## config.mk

```make
export PLATFORM = ihp-sg13g2
export DESIGN_NAME = mmio_arbiter
export DESIGN_NICKNAME = d
export VERILOG_FILES = /design/src/rtl/mmio_arb_pkg.sv /design/src/rtl/mmio_arbiter_rr_pick.sv /design/src/rtl/mmio_arbiter.sv
export SDC_FILE = /design/constraint.sdc
export NUM_CORES = 1
export LEC_CHECK = 0
export BUFFER_PORTS_ARGS = -buffer_cell sg13g2_buf_2
export CELL_PAD_IN_SITES_DETAIL_PLACEMENT = 0
export CELL_PAD_IN_SITES_GLOBAL_PLACEMENT = 1
export CORE_AREA = 22 22 154 157
export DETAILED_ROUTE_END_ITERATION = 16
export DIE_AREA = 0 0 176 179
export GPL_TIMING_DRIVEN = 0
export PLACE_DENSITY_LB_ADDON = 0.2
export REMOVE_ABC_BUFFERS = 1
export SYNTH_ARGS = -nofsm -noshare
export SYNTH_HDL_FRONTEND = slang
export SYNTH_SLANG_ARGS = --single-unit
```

## constraint.sdc

```tcl
create_clock -name clk -period 1.2 [get_ports clk]
set_input_delay 0.06 -clock clk [delete_from_list [all_inputs] [get_ports clk]]
set_output_delay 0.06 -clock clk [all_outputs]
set_load 0.02 [all_outputs]
```

## src/rtl/mmio_arb_pkg.sv

```systemverilog
// ============================================================================
//  Module  : mmio_arb_pkg
//  Brief   : Shared types and default sizes for the MMIO bus arbiter.
//  Revision: 1.0 - initial release
// ============================================================================
`default_nettype none

package mmio_arb_pkg;

    typedef enum logic [1:0] {
        IDLE  = 2'd0,
        ISSUE = 2'd1,
        RESP  = 2'd2
    } arb_state_t;

    localparam int DEF_AW      = 16;
    localparam int DEF_DW      = 16;
    localparam int DEF_TIMEOUT = 255;

    function automatic int max_int(input int a, input int b);
        return (a > b) ? a : b;
    endfunction

endpackage

`default_nettype wire

```

## src/rtl/mmio_arbiter_rr_pick.sv

```systemverilog
// ============================================================================
//  Module  : rr_pick
//  Brief   : Combinational round-robin picker; first set request after ptr.
//  Revision: 1.0 - initial release
// ============================================================================
`default_nettype none

module rr_pick #(
    parameter int N = 2,
    localparam int IW = (N > 1) ? $clog2(N) : 1
) (
    input  logic [N-1:0]  req,
    input  logic [IW-1:0] ptr,
    output logic          any,
    output logic [IW-1:0] idx
);

    logic          w_found;
    logic [IW-1:0] w_j;

    // Search order ptr+1, ptr+2, ..., ptr (mod N): the last winner gets lowest priority.
    always_comb begin
        any     = |req;
        idx     = '0;
        w_found = 1'b0;
        w_j     = '0;
        for (int i = 1; i <= N; i++) begin
            w_j = IW'((int'(ptr) + i) % N);
            if (!w_found && req[w_j]) begin
                w_found = 1'b1;
                idx     = w_j;
            end
        end
    end

endmodule

`default_nettype wire

```

## src/rtl/mmio_arbiter.sv

```systemverilog
// ============================================================================
//  Module  : mmio_arbiter
//  Brief   : Round-robin arbiter for the shared peripheral bus, one outstanding
//            transaction, registered bus drive and bus-stall timeout.
//  Revision: 1.0 - initial release
// ============================================================================
`default_nettype none

module mmio_arbiter
    import mmio_arb_pkg::*;
#(
    parameter int NREQ    = 2,
    parameter int AW      = DEF_AW,
    parameter int DW      = DEF_DW,
    parameter int TIMEOUT = DEF_TIMEOUT
) (
    input  logic                 clk,
    input  logic                 rst,
    input  logic [NREQ-1:0]      req_i,
    input  logic [NREQ-1:0]      we_i,
    input  logic [NREQ*AW-1:0]   addr_i,
    input  logic [NREQ*DW-1:0]   wdata_i,
    output logic [NREQ-1:0]      done_o,
    output logic                 err_o,
    output logic [DW-1:0]        rdata_o,
    output logic                 busy_o,
    output logic                 bus_valid_o,
    output logic                 bus_we_o,
    output logic [AW-1:0]        bus_addr_o,
    output logic [DW-1:0]        bus_wdata_o,
    input  logic                 bus_ready_i,
    input  logic [DW-1:0]        bus_rdata_i
);

    localparam int c_IW = $clog2(NREQ);
    localparam int c_CW = max_int(8, $clog2(TIMEOUT + 1));
    localparam logic [c_IW-1:0] c_PTR_RST = c_IW'(NREQ - 1);
    localparam logic [c_CW-1:0] c_TO_LAST = c_CW'((TIMEOUT > 0) ? TIMEOUT - 1 : 0);

    arb_state_t         r_state;
    logic [c_IW-1:0]    r_ptr;
    logic [c_IW-1:0]    r_win;
    logic [c_CW-1:0]    r_cnt;
    logic               r_err;
    logic [NREQ-1:0]    r_done;
    logic [DW-1:0]      r_rdata;
    logic               r_busy;
    logic               r_valid;
    logic               r_we;
    logic [AW-1:0]      r_addr;
    logic [DW-1:0]      r_wdata;

    logic               w_any;
    logic [c_IW-1:0]    w_idx;
    logic               w_timeout;
    logic [NREQ-1:0]    w_win_onehot;
    logic [AW-1:0]      w_addr  [NREQ];
    logic [DW-1:0]      w_wdata [NREQ];

    for (genvar k = 0; k < NREQ; k++) begin : g_unpack
        assign w_addr[k]  = addr_i[k*AW +: AW];
        assign w_wdata[k] = wdata_i[k*DW +: DW];
    end

    rr_pick #(
        .N   (NREQ)
    ) u_rr_pick (
        .req (req_i),
        .ptr (r_ptr),
        .any (w_any),
        .idx (w_idx)
    );

    // A ready on the final wait cycle is checked first, so the transfer wins over expiry.
    assign w_timeout    = (TIMEOUT != 0) && (r_cnt == c_TO_LAST);
    assign w_win_onehot = NREQ'(1) << r_win;

    always_ff @(posedge clk) begin
        if (rst) begin
            r_state <= IDLE;
            r_ptr   <= c_PTR_RST;
            r_win   <= '0;
            r_cnt   <= '0;
            r_err   <= 1'b0;
            r_done  <= '0;
            r_rdata <= '0;
            r_busy  <= 1'b0;
            r_valid <= 1'b0;
            r_we    <= 1'b0;
            r_addr  <= '0;
            r_wdata <= '0;
        end else begin
            case (r_state)
                IDLE: begin
                    if (w_any) begin
                        r_win   <= w_idx;
                        r_we    <= we_i[w_idx];
                        r_addr  <= w_addr[w_idx];
                        r_wdata <= w_wdata[w_idx];
                        r_cnt   <= '0;
                        r_valid <= 1'b1;
                        r_busy  <= 1'b1;
                        r_state <= ISSUE;
                    end
                end
                ISSUE: begin
                    if (bus_ready_i) begin
                        if (!r_we) begin
                            r_rdata <= bus_rdata_i;
                        end
                        r_err   <= 1'b0;
                        r_valid <= 1'b0;
                        r_done  <= w_win_onehot;
                        r_state <= RESP;
                    end else if (w_timeout) begin
                        r_err   <= 1'b1;
                        r_valid <= 1'b0;
                        r_done  <= w_win_onehot;
                        r_state <= RESP;
                    end else begin
                        r_cnt <= r_cnt + c_CW'(1);
                    end
                end
                RESP: begin
                    r_done  <= '0;
                    r_err   <= 1'b0;
                    r_busy  <= 1'b0;
                    r_ptr   <= r_win;
                    r_state <= IDLE;
                end
                default: begin
                    r_state <= IDLE;
                end
            endcase
        end
    end

    assign done_o      = r_done;
    assign err_o       = r_err;
    assign rdata_o     = r_rdata;
    assign busy_o      = r_busy;
    assign bus_valid_o = r_valid;
    assign bus_we_o    = r_we;
    assign bus_addr_o  = r_addr;
    assign bus_wdata_o = r_wdata;

endmodule

`default_nettype wire

```

==> results.json <==
{
  "status": "finished with violations",
  "violations": "max-fanout violations",
  "clk_pin_slew_ns": 0.03,
  "synth_common_cells": "nor3_1, dfrbpq_1, a21oi_1, nand2_1, nor2_1",
  "ys.flop_type": "dfrbpq_1",
  "ys.warnings.count": 1,
  "yosysTopAreaCell": "dfrbpq_1",
  "synthCells": 439,
  "drc": 0,
  "critPathKind": "register to register",
  "vias": 3830,
  "critPathLaunchType": "register",
  "period_minus_slack_ns": 1.13,
  "relSlewSlack_pct": 87.7,
  "startpoint": "r_state[1]",
  "taps": 0,
  "critPathCaptureType": "register",
  "synth_compound_area_share_pct": 8.72,
  "num_rows": 35,
  "final_nets": 813,
  "antennaDiodeCount": 0,
  "synth_xor_area_share_pct": 0.875,
  "fin_skew_ns": 0.00490,
  "initial_core_util_pct": 38.2,
  "peakVddDrop_v": 0.0134,
  "die_h_um": 179,
  "power_density_nw_per_um2": 625,
  "grt_pass1_wl_mm": 26.7,
  "overflow": 0,
  "synth_area_leaders": "dfrbpq_1, nor3_1, a21oi_1",
  "grt_max_degree": 17,
  "crit_path_top_delay_cell": "or3_1",
  "die_w_um": 176,
  "grt_util_all_layers_pct": 7.68,
  "critPathRequiredTime_ns": 1.41,
  "worst-path-max-fanout": 8,
  "max_stage_delay_ns": 0.22,
  "postRouteAntennaNets": 0,
  "yosys.area_share.simple_pct": 32.0,
  "drv_fanout": 1,
  "drv_cap": 0,
  "clockBufferDepth": 2,
  "htreeDepth": 4,
  "top_level_ports": 141,
  "dp_slack_ns": -0.451,
  "rsz0062_at_grt": "yes",
  "port_buffers": 140,
  "antenna_found_initial": 0,
  "root_buffer": "buf_4",
  "worstMarginPinSlew_ns": 0.308,
  "crit_chain": "buf_2 > or3_1 > buf_2 > buf_2 > nor3_1 > nor3_1",
  "arrival_ns": 1.34,
  "synth_mux_area_share_pct": 0.273,
  "vias_per_cell": 5.19,
  "clkLatencyLatePin_ns": 0.33,
  "grt_pass1_vias": 4009,
  "max_freq_ghz": 0.886,
  "hold_viol": 0,
  "dp_hpwl_mm": 14.0,
  "hold_depth": 5,
  "ys_ff_latch": 66,
  "synth_area_per_cell_um2": 15.1,
  "dieArea_um2": 31500,
  "crit_path_frequent_cell": "buf_2",
  "drt_first_pass_iters": 4,
  "synth_area_um2": 6640,
  "wirelength_mm": 18.0,
  "r2r_start": "r_state[1]",
  "area_delta_synth_final_pct": 43.9,
  "drive_gt1_share_pct": 24.8,
  "synth_comb_area_leader": "simple AND/OR/NAND/NOR gates",
  "gp_congestion": 0.588,
  "fin_setup_tns_ns": 0,
  "yosysMostFrequentCell": "nor3_1",
  "drt_iter0_markers": 207,
  "coreArea_um2": 17400,
  "final_max_slew_viol_count": 0,
  "cts_tree": "built",
  "wl_per_cell_um": 24.4,
  "layout_setup_ws_ns": 0.0718,
  "setup_violations": 0,
  "cellLeakagePower_nw": 539,
  "synth_top_area_share_pct": 48.7,
  "hp-class": "primary input to register",
  "cts_sinks": 66,
  "ys_types": 32,
  "hold_slack_ns": 0.0110,
  "r2r_cells": 6,
  "fin_crit_sh_pct": 94.0,
  "ys_seq_area_share_pct": 48.7,
  "cts_buffers": 17,
  "hold_start": "wdata_i[10]"
}
[per-layer routing]
layer | global-route usage (%) | wire, um | up-vias | part of all wire [%]
Metal1 | - | - | 2056 | -
Metal2 | 19.6 | 9740 | 1695 | 54
Metal3 | 12.0 | 7860 | 79 | 44
Metal4 | 0.0296 | 391 | 0 | 2.2
Metal5 | 0 | 0 | - | 0
[final cells by class]
class	instances	area (um2)
fill	1034	7850
sequential	66	3230
multi-input combinational	297	2780
timing repair buffer	238	2370
tie	66	479
clock buffer	17	392
inverter	40	218
clock inverter	14	76.2
[flip-flops by register name, indices dropped and copies added, names as in the netlist]
| register | count |
|---|---|
| bus_addr_o | 16 |
| bus_valid_o | 1 |
| bus_wdata_o | 16 |
| bus_we_o | 1 |
| busy_o | 1 |
| done_o | 2 |
| err_o | 1 |
| r_cnt | 8 |
| r_ptr | 1 |
| r_state | 2 |
| r_win | 1 |
| rdata_o | 16 |
[worst paths after layout]
| kind | endpoint | slack [ns] |
|---|---|---|
| hold / removal | bus_wdata_o[10] | 0.01 |
| setup reg to reg | bus_addr_o[11] | 0.07 |
| setup / recovery | bus_addr_o[11] | 0.07 |
| hold reg to reg | rdata_o[4] | 0.30 |
[worst max-delay path: cells and delay by family (launching register included)]
kind,cells,cell delay [ns]
buffers and inverters,3,0.42
AND/OR/NAND/NOR,3,0.41
flip-flops,1,0.18
[timing repair]
action | in CTS | in global routing
pin swaps | 4 | 1
gates resized for setup | 16 | 9
endpoints found under the setup margin | 43 | 37
endpoints found under the hold margin | 35 | 1
hold buffers | 35 | 1
setup buffers | 5 | 1
[power breakdown]
| group | switching [mW] | internal (mW) | total, mW |
|---|---|---|---|
| clock network | 0.687 | 1.04 | 1.73 |
| logic | 0.541 | 0.436 | 0.977 |
| registers | 0.0632 | 3.20 | 3.26 |
| total | 1.29 | 4.68 | 5.97 |
[metrics by stage]
| step | area, um2 | utilization [%] | cells | power, mW |
|---|---|---|---|---|
| global route | 9550 | 54.9 | 738 | 6.23 |
| global placement | 7980 | 45.8 | 609 | 4.09 |
| floorplan | 6710 | - | 469 | 3.72 |
| CTS | 9490 | 54.6 | 736 | 6.01 |
| finish | 9550 | 54.9 | 738 | 5.97 |
| detailed placement | 8380 | 48.2 | 665 | 4.17 |
[cell families after synthesis]
| kind of cell | Yosys count |
|---|---|
| simple gates | 229 |
| buf+inv | 75 |
| flops | 66 |
| compound gates | 63 |
| xor+xnor | 4 |
| mux | 1 |
| other cells | 1 |
[cell usage in the layout (no fill, tap or decap), types with 9 or more instances in the layout]
| master | count |
|---|---|
| nand3_1 | 9 |
| buf_2 | 152 |
| nand2_1 | 40 |
| dfrbpq_1 | 66 |
| buf_8 | 16 |
| nor2_1 | 41 |
| nor3_1 | 77 |
| buf_1 | 44 |
| tiehi | 66 |
| a21oi_1 | 55 |
| inv_1 | 54 |
| dlygate4sd3_1 | 36 |
| and3_1 | 34 |
No activity file was read; power rests on OpenSTA's default activity.
